==> src/rtl/instr_fetch_assembler.sv <==
// instr_fetch_assembler
// ---------------------------------------------------------------------------
// Purpose:
//   Buffers instruction bytes coming from the memory read port in a small
//   FIFO, assembles variable-length instructions (an opcode followed by 0..2
//   operand bytes) and presents each complete instruction to the decode unit
//   under a valid/ready handshake.
//
// Parameters:
//   WIDTH      bits per instruction byte (>= 2)
//   MAX_BYTES  maximum bytes per instruction (1..3)
//   DEPTH      byte FIFO entries (power of two, >= 2)
//
// Ports:
//   clk          in   rising-edge clock for all state
//   reset_n      in   asynchronous active-low reset
//   flush        in   synchronous clear of FIFO and assembler (branch taken)
//   byte_in      in   instruction byte from memory
//   byte_valid   in   byte_in is valid
//   byte_ready   out  FIFO can accept a byte (not full)
//   instr_out    out  assembled instruction, opcode in the low byte,
//                     operand k in byte k, unused bytes zero
//   instr_len    out  number of bytes in instr_out (1..MAX_BYTES)
//   instr_valid  out  instr_out/instr_len hold a complete instruction
//   instr_ready  in   decoder accepts the instruction
//   retired_cnt  out  16-bit count of accepted instructions
//                     (only when IFA_PERF_CNT_EN is defined)
//
// Configuration:
//   IFA_PERF_CNT_EN  adds the retired_cnt port and its wrapping counter,
//                    cleared by reset_n only (flush leaves it alone).
// ---------------------------------------------------------------------------
module instr_fetch_assembler #(
  parameter int WIDTH     = 8,
  parameter int MAX_BYTES = 3,
  parameter int DEPTH     = 4
) (
  input  logic                       clk,
  input  logic                       reset_n,
  input  logic                       flush,
  input  logic [WIDTH-1:0]           byte_in,
  input  logic                       byte_valid,
  output logic                       byte_ready,
  output logic [MAX_BYTES*WIDTH-1:0] instr_out,
  output logic [1:0]                 instr_len,
  output logic                       instr_valid,
  input  logic                       instr_ready
`ifdef IFA_PERF_CNT_EN
  ,
  output logic [15:0]                retired_cnt
`endif
);

  localparam int PTR_W = (DEPTH > 1) ? $clog2(DEPTH) : 1;
  localparam int CNT_W = $clog2(DEPTH + 1);
  localparam logic [CNT_W-1:0] FULL_CNT = CNT_W'(DEPTH);
  localparam logic [1:0] MAX_LEN = 2'(MAX_BYTES);

  typedef enum logic [1:0] {
    ST_FETCH = 2'd0,
    ST_OPER  = 2'd1,
    ST_HOLD  = 2'd2
  } state_t;

  // FIFO storage and bookkeeping
  logic [WIDTH-1:0] fifo_mem_q [DEPTH];
  logic [WIDTH-1:0] fifo_mem_d [DEPTH];
  logic [PTR_W-1:0] wr_ptr_q, wr_ptr_d;
  logic [PTR_W-1:0] rd_ptr_q, rd_ptr_d;
  logic [CNT_W-1:0] count_q, count_d;

  // Assembler state
  state_t           state_q, state_d;
  logic [WIDTH-1:0] slot_q [MAX_BYTES];
  logic [WIDTH-1:0] slot_d [MAX_BYTES];
  logic [1:0]       len_q, len_d;
  logic [1:0]       idx_q, idx_d;

  logic             push;
  logic             pop;
  logic             fifo_empty;
  logic             handshake;
  logic [WIDTH-1:0] head_byte;
  logic [1:0]       opcode_len;

  // Length from the top two opcode bits, clamped to what this instance
  // is configured to hold.
  function automatic logic [1:0] decode_len(input logic [WIDTH-1:0] op);
    logic [1:0] raw;
    if (op[WIDTH-1]) begin
      raw = 2'd3;
    end else if (op[WIDTH-2]) begin
      raw = 2'd2;
    end else begin
      raw = 2'd1;
    end
    if (raw > MAX_LEN) begin
      raw = MAX_LEN;
    end
    return raw;
  endfunction

  assign fifo_empty  = (count_q == '0);
  assign byte_ready  = (count_q != FULL_CNT);
  assign head_byte   = fifo_mem_q[rd_ptr_q];
  assign opcode_len  = decode_len(head_byte);
  assign instr_valid = (state_q == ST_HOLD);
  assign instr_len   = len_q;

  // A flush swallows any byte offered in the same cycle, and a handshake
  // colliding with a flush does not retire the instruction.
  assign push      = byte_valid && byte_ready && !flush;
  assign handshake = instr_valid && instr_ready && !flush;

  always_comb begin
    instr_out = '0;
    for (int k = 0; k < MAX_BYTES; k++) begin
      instr_out[k*WIDTH +: WIDTH] = slot_q[k];
    end
  end

  // Assembler next state: at most one pop per cycle, never in HOLD, so
  // the handshake cycle never consumes a byte.
  always_comb begin
    state_d = state_q;
    len_d   = len_q;
    idx_d   = idx_q;
    pop     = 1'b0;
    for (int k = 0; k < MAX_BYTES; k++) begin
      slot_d[k] = slot_q[k];
    end

    unique case (state_q)
      ST_FETCH: begin
        if (!fifo_empty) begin
          pop       = 1'b1;
          slot_d[0] = head_byte;
          for (int k = 1; k < MAX_BYTES; k++) begin
            slot_d[k] = '0;
          end
          len_d   = opcode_len;
          idx_d   = 2'd1;
          state_d = (opcode_len == 2'd1) ? ST_HOLD : ST_OPER;
        end
      end
      ST_OPER: begin
        if (!fifo_empty) begin
          pop = 1'b1;
          for (int k = 0; k < MAX_BYTES; k++) begin
            if (2'(k) == idx_q) begin
              slot_d[k] = head_byte;
            end
          end
          if (idx_q == len_q - 2'd1) begin
            state_d = ST_HOLD;
          end else begin
            idx_d = idx_q + 2'd1;
          end
        end
      end
      ST_HOLD: begin
        if (instr_ready) begin
          state_d = ST_FETCH;
        end
      end
      default: begin
        state_d = ST_FETCH;
      end
    endcase

    if (flush) begin
      state_d = ST_FETCH;
      len_d   = '0;
      idx_d   = '0;
      pop     = 1'b0;
      for (int k = 0; k < MAX_BYTES; k++) begin
        slot_d[k] = '0;
      end
    end
  end

  // FIFO next state. Pointers wrap naturally because DEPTH is a power of two.
  always_comb begin
    for (int k = 0; k < DEPTH; k++) begin
      fifo_mem_d[k] = fifo_mem_q[k];
    end
    wr_ptr_d = wr_ptr_q;
    rd_ptr_d = rd_ptr_q;
    count_d  = count_q;

    if (flush) begin
      wr_ptr_d = '0;
      rd_ptr_d = '0;
      count_d  = '0;
    end else begin
      if (push) begin
        fifo_mem_d[wr_ptr_q] = byte_in;
        wr_ptr_d             = wr_ptr_q + PTR_W'(1);
      end
      if (pop) begin
        rd_ptr_d = rd_ptr_q + PTR_W'(1);
      end
      count_d = count_q + CNT_W'(push) - CNT_W'(pop);
    end
  end

  always_ff @(posedge clk or negedge reset_n) begin
    if (!reset_n) begin
      for (int k = 0; k < DEPTH; k++) begin
        fifo_mem_q[k] <= '0;
      end
      wr_ptr_q <= '0;
      rd_ptr_q <= '0;
      count_q  <= '0;
    end else begin
      for (int k = 0; k < DEPTH; k++) begin
        fifo_mem_q[k] <= fifo_mem_d[k];
      end
      wr_ptr_q <= wr_ptr_d;
      rd_ptr_q <= rd_ptr_d;
      count_q  <= count_d;
    end
  end

  always_ff @(posedge clk or negedge reset_n) begin
    if (!reset_n) begin
      state_q <= ST_FETCH;
      len_q   <= '0;
      idx_q   <= '0;
      for (int k = 0; k < MAX_BYTES; k++) begin
        slot_q[k] <= '0;
      end
    end else begin
      state_q <= state_d;
      len_q   <= len_d;
      idx_q   <= idx_d;
      for (int k = 0; k < MAX_BYTES; k++) begin
        slot_q[k] <= slot_d[k];
      end
    end
  end

`ifdef IFA_PERF_CNT_EN
  logic [15:0] retired_cnt_q, retired_cnt_d;

  always_comb begin
    retired_cnt_d = retired_cnt_q;
    if (handshake) begin
      retired_cnt_d = retired_cnt_q + 16'd1;
    end
  end

  always_ff @(posedge clk or negedge reset_n) begin
    if (!reset_n) begin
      retired_cnt_q <= '0;
    end else begin
      retired_cnt_q <= retired_cnt_d;
    end
  end

  assign retired_cnt = retired_cnt_q;
`else
  logic unused_handshake;
  assign unused_handshake = handshake;
`endif

endmodule

==> config.mk <==
export PLATFORM = asap7
export DESIGN_NAME = instr_fetch_assembler
export DESIGN_NICKNAME = d
export VERILOG_FILES = /design/src/rtl/instr_fetch_assembler.sv
export SDC_FILE = /design/constraint.sdc
export NUM_CORES = 1
export LEC_CHECK = 0
export BUFFER_PORTS_ARGS = -buffer_cell BUFx3_ASAP7_75t_R
export CORE_AREA = 1 1 15 15.2
export CORNER = BC
export CTS_BUF_LIST = BUFx16f_ASAP7_75t_R
export CTS_CLUSTER_SIZE = 12
export DETAILED_ROUTE_END_ITERATION = 10
export DIE_AREA = 0 0 16 16.2
export GPL_TIMING_DRIVEN = 1
export PLACE_DENSITY = 0.43
export SLEW_MARGIN = 20
export SYNTH_ARGS = -nofsm -noshare
export SYNTH_HDL_FRONTEND = slang
export SYNTH_SLANG_ARGS = --single-unit
==> constraint.sdc <==
# times in ps, capacitances in fF
create_clock -name clk -period 417 [get_ports clk]
set_clock_uncertainty 10 [all_clocks]
set_input_delay 83.4 -clock clk [delete_from_list [all_inputs] [get_ports clk]]
set_output_delay 83.4 -clock clk [all_outputs]
set_load 10 [all_outputs]
* Word-level counts from Yosys, hierarchy flattened *
Index checks and enable logic that the tools add are counted.

word-level totals
  word-level logic and storage cells = 98
  bits of input ports = 13
  flip-flop bits (word level) = 69
  output and inout port bits = 28

operators by class
  bitwise operators = 3
  reduce and logical (&&, ||, !) cells = 19
  muxes and demuxes = 38
  eq/ne operators = 16
  add/subtract/negate cells = 6
  order comparisons = 3

operators with widths
  cell                 count
  $mux 24              3
  $mux 8               6
  $pmux 24 s2          1
  $mux 2               19
  $bwmux 32            1
  $ne 3x3->1 const B   8
  $reduce_and 4->1     5
  $bmux 8 s2           1
  $demux 8 s2          1
  $add 2x1->2 const B  3
  $ge 3x3->1 const B   2
  $not 2->3            2
  $pmux 2 s3           1
  $reduce_bool 2->1    3
  $eq 2x1->1 const B   2
  $logic_not 2->1      2
  $pmux 2 s2           1
  $reduce_and 2->1     2
  $add 3x1->3          1
  $logic_and 1x1->1    3
  $logic_not 3->1      1
  $lt 3x1->1 const B   1
  $mux 1               3
  $mux 3               1
  other kinds (12)     12

* Longest topological paths before layout *
Gate-level depths: netlist of the first run.

  depth after elaboration = 11
  depth in mapped cells = 9
  depth with buffers taken out = 8

* Worst setup path before layout of the first run *
No wires, ideal clock.

  path type = input to register
  from = input port flush
  to = register count_q[2]
  library setup time = 14.6 ps
  required time = 392.4 ps
  arrival = 232.4 ps
  stages on the path = 7
  path slack = 160.0 ps
  buffers on the path = 2
  cell sequence = BUFx6f BUFx2 OR3x1 FAx1 XNOR2x2 XNOR2x2 AND2x2

between the ends
  word-level cells in the longest chain between the ends = 5
  elaborated cells between the ends (all ways) = 6
  those cells by class = add/sub: 2; mux: 2; reduce/logical: 2

RTL lines
  what                    RTL line  source
  start: declaration      40        input logic flush,
  $logic_not 1->1         --
  $logic_and 1x1->1       112       assign push = byte_valid && byte_ready && !flush;
  $add 3x1->3             203       count_d = count_q + CNT_W'(push) - CNT_W'(pop);
  $sub 3x1->3             203
  $mux 3 *                191       if (flush) begin
  named net count_d[2]    70        logic [CNT_W-1:0] count_q, count_d;
  end signal: assignment  221       count_q <= count_d;
  end: declaration        70

The timed path passes the listed nets; every way through them passes the cells marked *.
A chain may end at the register's enable or synchronous reset.

* Worst setup path after layout of the first run *
  from = register rd_ptr_q[0]
  to = register state_q[1]

between the ends
  word-level cells in the longest chain between the ends = 11

RTL lines
  what                                         RTL line  source
  start: declaration                           69        logic [PTR_W-1:0] rd_ptr_q, rd_ptr_d;
  start signal: assignment                     220       rd_ptr_q <= rd_ptr_d;
  $not 2->3 (not written as such) *            105       assign head_byte = fifo_mem_q[rd_ptr_q];
  $bmux 8 s2 *                                 105
  $mux 8 (not written as such) * (2 in a row)  105
  $mux 2                                       92        end else if (op[WIDTH-2]) begin
  $mux 2 *                                     90        if (op[WIDTH-1]) begin
  $eq 2x1->1 *                                 143       state_d = (opcode_len == 2'd1) ? ST_HOLD : ST_OPER;
  $mux 2 *                                     143
  $mux 2 *                                     135       if (!fifo_empty) begin
  $pmux 2 s3 *                                 133       unique case (state_q)
  $mux 2 *                                     171       if (flush) begin
  end signal: assignment                       234       state_q <= state_d;
  end: declaration                             73        state_t state_q, state_d;

Mark *: on every way between the ends. The rest lies on a longest branch, timed or not. The select of a mux whose other input is x is not followed.

==> out/metrics.cfg, run 1 <==
[run_status]
status = complete, no violations

[drt]
drt_first_pass_iters = 3
drt-initial-drc-count = 85
vias_per_cell = 6.062
m4_wirelength_um = 69
wl_m2_um = 490
wl_m3_um = 466
vias = 3504
ant_nets = 0
top_layer = M5
drc = 0
post_drt_wl_per_cell_um = 1.830
drt_wl_total_mm = 1.058

[placement]
place.gp.congestion = 0.5522
detailed_place.area_um2 = 61.16
place_hpwl_um = 739.9
place_inst = 562
port_buffers = 40
place_ws_ps = 119.6

[finish]
n_antenna_cell = 0
final_cells = 578
final_area_um2 = 64.57
drive_above_1_share = 0.2848
syn2layout_area_growth_pct = 19.48
final_cell_mix = DFFASRHQNx1 (69), TIEHIx1 (69), INVx1 (43), AO21x1 (43), BUFx3 (40)
final_nets = 483
fin_util = 0.3301

[worst_setup_path]
cp-end-kind = flop
path_cells = INVx1, OA211x2, NOR2x1, AO21x1, AO33x2
critical_path_buf_inv_count = 1
cp.required_ps = 429
arrival_ps = 290
cp_top_family = compound AO/OA/AOI/OAI gates
startpoint_type = flop
critPathMaxFanout = 16
critPathKind = reg2reg
critPathMaxStageDelay_ps = 74
slowest_stage = DFFASRHQNx1

[sta]
max_freq_ghz = 3.587
slew_headroom = 0.4698
holdWs_ps = 27.86
report.final.slew_viol_count = 0
finalCritPeriodShare = 0.6685
finalCriticalPeriod_ps = 278.8
rsz0062_at_grt = no
report.final.hold_viol_count = 0
layout_setup_ws_ps = 138.2
setup_viol = 0
fin_setup_tns_ps = 0
tightest_slew_ps = 169.7

[cts]
numCtsBuffers = 9
clockRootBuffer = BUFx16f
clock_path_buffers = 2
clkLatencyLatePin_ps = 38
cts_resized = 0
cts_tree = built
h-tree-depth = 3
clk_pin_slew_ps = 9
cts_setup_buffers = 0
cts.sinks = 69
postCtsHoldBufs = 0

[yosys]
yosys_most_used_dff = DFFASRHQNx1
synthXorXnorAreaFrac = 0.01807
synth_compound_area_frac = 0.2220
synth_cell_type_count = 32
yosysSeqAreaShare = 0.4839
syn_area_um2 = 54.05
synth_warnings = 1
synthCells = 373
synth-seq-cells = 69
yosys.area_share.simple = 0.1913
synth_comb_area_leader = compound AO/OA/AOI/OAI gates
async_flop_share = 1.000
syn_area_per_cell_um2 = 0.1449
yosys.area_share.adder = 0.003777

[power_and_ir_drop]
combinationalPowerShare = 0.502
power_frac_clock = 0.194
p_leak_nw = 31.58
swShare = 0.4157
peakVddDrop_v = 0.004443
p_seq_frac = 0.305
internal_power_mw = 0.9769
power_mw = 1.672
switchingPower_mw = 0.6950
powerDensity_mw_per_mm2 = 25890

[grt]
grt_max_degree = 70
grt_pass1_vias = 3150
grt_pass1_wl_mm = 1.688
grt-ovfl-total = 0
grt_usage = 0.05204

[floorplan]
io-pin-count = 41
die_h_um = 16.20
die-area_um2 = 259.2
core_um2 = 195.6
initial_utilization = 0.2763
placementRows = 52
die_x_um = 16

[run]
maxCapViolations = 0

[min_path]
worstHoldPathType = reg2reg

[path summary, 6_finish.rpt]
path                                     start        endpoint  slack (ps)  cells after the start
worst max register to register     rd_ptr_q[0]      state_q[1]         138                      5
worst min-delay path            fifo_mem_q[14]  fifo_mem_q[14]          28                      1
max in group asynchronous              reset_n      count_q[1]         294                      1
worst max-delay path               rd_ptr_q[0]      state_q[1]         138                      5
min in group asynchronous              reset_n   instr_out[20]          64                      1
worst min register to register  fifo_mem_q[14]  fifo_mem_q[14]          28                      1
[routing by layer]
metal | track usage | up-vias
M7 | 0 | -
M6 | 0 | 0
M5 | 0.02074 | 0
M4 | 0.01733 | 28
M3 | 0.09088 | 158
M2 | 0.1282 | 1979
M1 | - | 1339
[cells in the mapped netlist (2+ instances only)]
cell type / number / area (µm²)
NOR2x1: 31 / 2.712
AND3x1: 6 / 0.5249
AND2x2: 12 / 1.050
NAND3x1: 2 / 0.3208
AOI21x1: 11 / 1.283
OAI21x1: 12 / 1.400
OR3x1: 2 / 0.1750
XNOR2x2: 5 / 0.8019
DFFASRHQNx1: 69 / 26.16
BUFx6f: 8 / 1.166
OA21x2: 35 / 3.572
BUFx3: 6 / 0.5249
INVx1: 43 / 1.881
AND4x1: 5 / 0.5103
OR4x1: 3 / 0.3062
BUFx2: 8 / 0.5832
OR2x2: 8 / 0.6998
NAND2x1: 39 / 3.412
AO21x1: 43 / 3.762
OA211x2: 13 / 1.516
[state kept, by name (all words and copies together) (netlist names)]
name and flops:
fifo_mem_q 32, instr_out 24, count_q 3, idx_q 2
instr_len 2, rd_ptr_q 2, state_q 2, wr_ptr_q 2
[area by class of cell]
type / instances / area [µm²]
repair buffers: 40 / 3.499
flip-flops and latches: 69 / 26.16
clock inverters: 7 / 0.5249
fillers: 967 / 131.0
multi-input cells: 236 / 23.52
well taps: 104 / 3.033
tie cells: 69 / 3.018
clock buffers: 9 / 2.887
inverters: 44 / 1.939
[worst reg2reg max path: cells and delay by family, from the launching register on]
kind                   cells  stage delay [ps]
AO/OA/AOI/OAI              3               97
flip-flops                 1               74
buffers and inverters      1               67
AND/OR/NAND/NOR            1               16
[power groups by stage]
stage / Clock (mW) / Combinational (mW) / Sequential (mW)
global route: 0.336 / 0.879 / 0.519
detailed placement: 0 / 0.844 / 0.515
floorplan: 0 / 0.779 / 0.475
CTS: 0.329 / 0.846 / 0.512
finish: 0.324 / 0.839 / 0.510
global placement: 0 / 0.840 / 0.516
[kinds of logic after synthesis]
| family | count (synthesis) |
|---|---|
| adders and majority gates | 1 |
| DFF | 69 |
| xor gates and xnor gates | 6 |
| AOI/OAI and AO/OA | 117 |
| and+or+nand+nor | 112 |
| other | 1 |
| buffers and inverters | 67 |
No activity file was read; power rests on OpenSTA's default activity.
==> run 2, diff against run 1 <==
ABC_AREA = 1   (was not set)
CORE_AREA = 1 1 15.3 15.5   (was 1 1 15 15.2)
DIE_AREA = 0 0 16.3 16.5   (was 0 0 16 16.2)
PLACE_DENSITY = 0.44   (was 0.43)
clock period = 250 ps   (was 417 ps; I/O delays follow)
==> out/metrics.cfg, run 2 <==
[sta]
slew_headroom = 0.7805
max_freq_ghz = 4.290
tightest_slew_ps = 70.25
layout_setup_ws_ps = 16.90
report.final.slew_viol_count = 0
report.final.hold_viol_count = 0
finalCriticalPeriod_ps = 233.1
rsz0062_at_grt = no
fin_setup_tns_ps = 0
setup_viol = 0
finalCritPeriodShare = 0.9324

[grt]
grt_pass1_wl_mm = 1.774
grt_max_degree = 27
grt-ovfl-total = 0
grt_usage = 0.05349
grt_pass1_vias = 3348

[cts]
numCtsBuffers = 9
postCtsHoldBufs = 0
clkLatencyLatePin_ps = 38
cts_resized = 0
cts.sinks = 69
clk_pin_slew_ps = 8
h-tree-depth = 3
clockRootBuffer = BUFx16f
cts_setup_buffers = 0
cts_tree = built
clock_path_buffers = 2

[finish]
syn2layout_area_growth_pct = 22.15
drive_above_1_share = 0.2717
largest_register_ff_count = 32
final_cell_mix = DFFASRHQNx1 (69), TIEHIx1 (69), OAI21x1 (61)
final_nets = 517
top_register = fifo_mem_q
n_antenna_cell = 0

[yosys]
async_flop_share = 1.000
synthTopCellsByCount = DFFASRHQNx1 (69), OAI21x1 (61), NAND2x1 (56), INVx1 (45), OA21x2 (30)
synth.top_cell.area_share = 0.4665
syn_area_um2 = 56.08
synth_area_leaders = DFFASRHQNx1 (47%), OAI21x1 (13%), NAND2x1 (8.7%)
syn_area_per_cell_um2 = 0.1442
yosysSeqAreaShare = 0.4665
synth_cell_type_count = 27
synthCells = 389
synth-seq-cells = 69
yosysTopAreaCell = DFFASRHQNx1
yosys_most_used_dff = DFFASRHQNx1
synth.most_common_cell = DFFASRHQNx1
synth_warnings = 1

[run_status]
status = complete, no violations

[drt]
top_layer = M5
ant_nets = 0
vias = 3581
vias_per_cell = 5.832
drc = 0
m4_wirelength_um = 56
post_drt_wl_per_cell_um = 1.826
drt_wl_total_mm = 1.121
drt-initial-drc-count = 68
wl_m2_um = 484
wl_m3_um = 548
drt_first_pass_iters = 3

[floorplan]
initial_utilization = 0.2749
die-area_um2 = 269.0
die_x_um = 16.30
die_h_um = 16.50
io-pin-count = 41
placementRows = 53
core_um2 = 204.0

[worst_setup_path]
arrival_ps = 246
startpoint_type = flop
cp-end-kind = flop
critPathMaxFanout = 4
critPathKind = reg2reg
cp.required_ps = 263

[power_and_ir_drop]
switchingPower_mw = 1.077
swShare = 0.4324
peakVddDrop_v = 0.006525
powerDensity_mw_per_mm2 = 36360
power_frac_clock = 0.218
p_leak_nw = 35.64
p_seq_frac = 0.285
internal_power_mw = 1.413
combinationalPowerShare = 0.497

[placement]
place_ws_ps = 9.642
port_buffers = 40
place_hpwl_um = 813.1
place.gp.congestion = 0.5393

[min_path]
worstHoldPathType = in2async

[run]
maxCapViolations = 0

[run 2: cell types whose count changed after synthesis, sizes merged, moves of 8 or more]
cell,previous run,this run
OAI21,12,61
NAND2,40,61
AO21,43,25
OA211,13,0
AOI21,11,3
OAI22,0,8
[run 2: cell families after synthesis]
kind of cell             after synthesis  synth area share
buffers and inverters                 69           0.07462
AO/OA/AOI/OAI                        128            0.2501
flip-flops                            69            0.4665
adder cells (fa/ha/maj)                1          0.003640
AND/OR/NAND/NOR                      116            0.1901
XOR/XNOR                               5           0.01430
other                                  1         0.0007800
[run 2: final timing paths]
| kind | start | to | slack (ps) | cells after the start |
|---|---|---|---|---|
| max | state_q[1] | count_q[2] | 17 | 10 |
| min | reset_n | instr_out[20] | 5 | 1 |
| max reg2reg | state_q[1] | count_q[2] | 17 | 10 |
| min reg2reg | instr_out[23] | instr_out[23] | 35 | 3 |
| max in group asynchronous | reset_n | fifo_mem_q[7] | 164 | 2 |
| min in group clk | byte_in[6] | fifo_mem_q[22] | 18 | 2 |
[run 2: layout make-up]
type	instances	area, µm²
fill	1020	135.5
sequential	69	26.16
multi-input combinational	250	25.69
timing repair buffer	56	4.957
tap	106	3.091
tie	69	3.018
clock buffer	9	2.887
inverter	48	2.187
clock inverter	7	0.5103
[run 2: critical path, cell delays in order (launching register included)]
cell and delay [ps]:
DFFASRHQNx1 55, NAND2x2 20, INVx3 11, NAND2x2 11, XOR2x2 22, AND2x2 17, INVx1 9, FAx1 18
NAND2x1 14, AND2x2 15, OA21x2 16
[run 2: metrics by stage]
step           power (mW)  utilization  cell area [µm²]  hold WS (ps)  std cells
3_3_place_gp        1.964       0.3191            65.10         34.79        598
3_5_place_dp        1.966       0.3191            65.10         35.17        598
4_1_cts             2.514       0.3358            68.50         4.154        614
5_1_grt             2.581       0.3358            68.50         4.821        614
6_report            2.490       0.3358            68.50         5.402        614
2_1_floorplan       1.771            -            59.05         23.10        457
[run 2: power groups by stage]
stage	combinational [mW]	clock, mW	sequential, mW
2_1_floorplan	1.07	0	0.706
3_3_place_gp	1.25	0	0.719
3_5_place_dp	1.25	0	0.717
4_1_cts	1.25	0.550	0.712
5_1_grt	1.30	0.564	0.719
6_report	1.24	0.542	0.710
[run 2: metal layers]
metal	vias up	global-route usage
M3	107	0.1060
M1	1399	-
M5	0	0.01877
M2	2046	0.1235
M7	-	0
M4	29	0.01348
M6	0	0
==> run 3, diff against run 2 <==
CORE_AREA = 1 1 13 13.2   (was 1 1 15.3 15.5)
DIE_AREA = 0 0 14 14.2   (was 0 0 16.3 16.5)
PLACE_DENSITY = 0.58   (was 0.44)
==> out/metrics.cfg, run 3 (same netlist as run 2, synthesis figures left out) <==
[run_status]
status = complete, no violations

[cts]
numCtsBuffers = 9
clk_pin_slew_ps = 10
clkLatencyLatePin_ps = 38
clockRootBuffer = BUFx16f
cts.sinks = 69
cts_tree = built
clock_path_buffers = 2
cts_setup_buffers = 0
postCtsHoldBufs = 0
h-tree-depth = 3
cts_resized = 0

[drt]
vias_per_cell = 6.007
drt-initial-drc-count = 74
post_drt_wl_per_cell_um = 1.696
ant_nets = 0
drt_wl_total_mm = 1.006
drc = 0
vias = 3562
drt_first_pass_iters = 2

[finish]
largest_register_ff_count = 32
n_antenna_cell = 0
multi_input_area_um2 = 25.69
final_cell_mix = DFFASRHQNx1 (69), TIEHIx1 (69), OAI21x1 (61)
syn2layout_area_growth_pct = 20.72
regArea_um2 = 26.16
fill_cells = 821
drive_above_1_share = 0.2653
top_register = fifo_mem_q
final_nets = 515

[worst_setup_path]
arrival_ps = 247
reg2reg_slack_ps = 17
critPathMaxFanout = 4
critPathKind = reg2reg
cp.required_ps = 263
cp-end-kind = flop
worstSetupStartpoint = state_q[1]
startpoint_type = flop
r2r-start = state_q[1]

[sta]
holdWs_ps = 17.07
finalCritPeriodShare = 0.9332
finalCriticalPeriod_ps = 233.3
setup_viol = 0
tightest_slew_ps = 168.1
report.final.hold_viol_count = 0
report.final.slew_viol_count = 0
max_freq_ghz = 4.286
slew_headroom = 0.4747
rsz0062_at_grt = no
fin_setup_tns_ps = 0

[grt]
grt_pass1_vias = 3458
grt-ovfl-total = 0
grt_usage = 0.06737
grt_max_degree = 70
grt_pass1_wl_mm = 1.681

[power_and_ir_drop]
internal_power_mw = 1.410
p_leak_nw = 35.43
switchingPower_mw = 1.060
peakVddDrop_v = 0.007047
swShare = 0.4290
power_mw = 2.470
combinationalPowerShare = 0.499
powerDensity_mw_per_mm2 = 36490
p_seq_frac = 0.288
power_frac_clock = 0.213

[floorplan]
core_um2 = 141.8
die_h_um = 14.20
io-pin-count = 41
placementRows = 44
die_x_um = 14
die-area_um2 = 198.8
initial_utilization = 0.3955

[min_path]
worstHoldPathType = in2reg
holdCritStartpoint = byte_in[6]

[placement]
port_buffers = 40
place_hpwl_um = 720.1
place.gp.congestion = 0.5089

[run]
maxCapViolations = 0

-- run 3: cell types whose count changed in the layout (fill, tap and decap cells not counted), sizes merged --
cell / before / now
INV: 55 / 54
BUF: 65 / 63
-- run 3: layout make-up --
type	instances	share of cell area
clock buffers	9	0.04264
clock inverters	6	0.006031
inverters	48	0.03231
multi-input cells	250	0.3795
flip-flops and latches	69	0.3864
well taps	88	0.03791
tie cells	69	0.04458
repair buffers	54	0.07064
-- run 3: worst max-delay path, stage by stage, from the launching register on --
cell and delay, ps:
DFFASRHQNx1 55, NAND2x2 20, INVx3 11, NAND2x2 11, XOR2x2 22, AND2x2 17
INVx1 9, FAx1 18, NAND2x1 14, AND2x2 15, OA21x2 15
-- run 3: through the flow --
step	cell area, µm²	std cells	utilization	worst slack, ps
floorplan	59.05	457	-	17.97
global placement	64.40	578	0.4542	12.35
detailed placement	64.40	578	0.4542	9.161
CTS	67.69	593	0.4775	15.10
global route	67.69	593	0.4775	8.664
finish	67.69	593	0.4775	16.71
-- run 3: worst paths after layout --
check	endpoint	cells past startpoint
setup / recovery	count_q[2]	10
hold / removal	fifo_mem_q[22]	2
setup reg to reg	count_q[2]	10
hold reg to reg	instr_out[9]	3
max in group asynchronous	wr_ptr_q[1]	1
min in group asynchronous	instr_out[20]	1
-- run 3: routing by layer --
layer | vias up | global-route usage | wire (µm)
M2 | 2018 | 0.1556 | 441
M4 | 27 | 0.01844 | 57
M7 | - | 0 | 0
M6 | 0 | 0 | 0
M3 | 123 | 0.1307 | 477
M5 | 0 | 0.02547 | 29
M1 | 1394 | - | -
-- run 3: power by group through the flow --
| stage | sequential, mW | combinational, mW | clock, mW |
|---|---|---|---|
| 6_report | 0.711 | 1.23 | 0.526 |
| 5_1_grt | 0.721 | 1.29 | 0.549 |
| 4_1_cts | 0.713 | 1.24 | 0.533 |
| 3_5_place_dp | 0.719 | 1.24 | 0 |
| 3_3_place_gp | 0.718 | 1.23 | 0 |
| 2_1_floorplan | 0.706 | 1.07 | 0 |
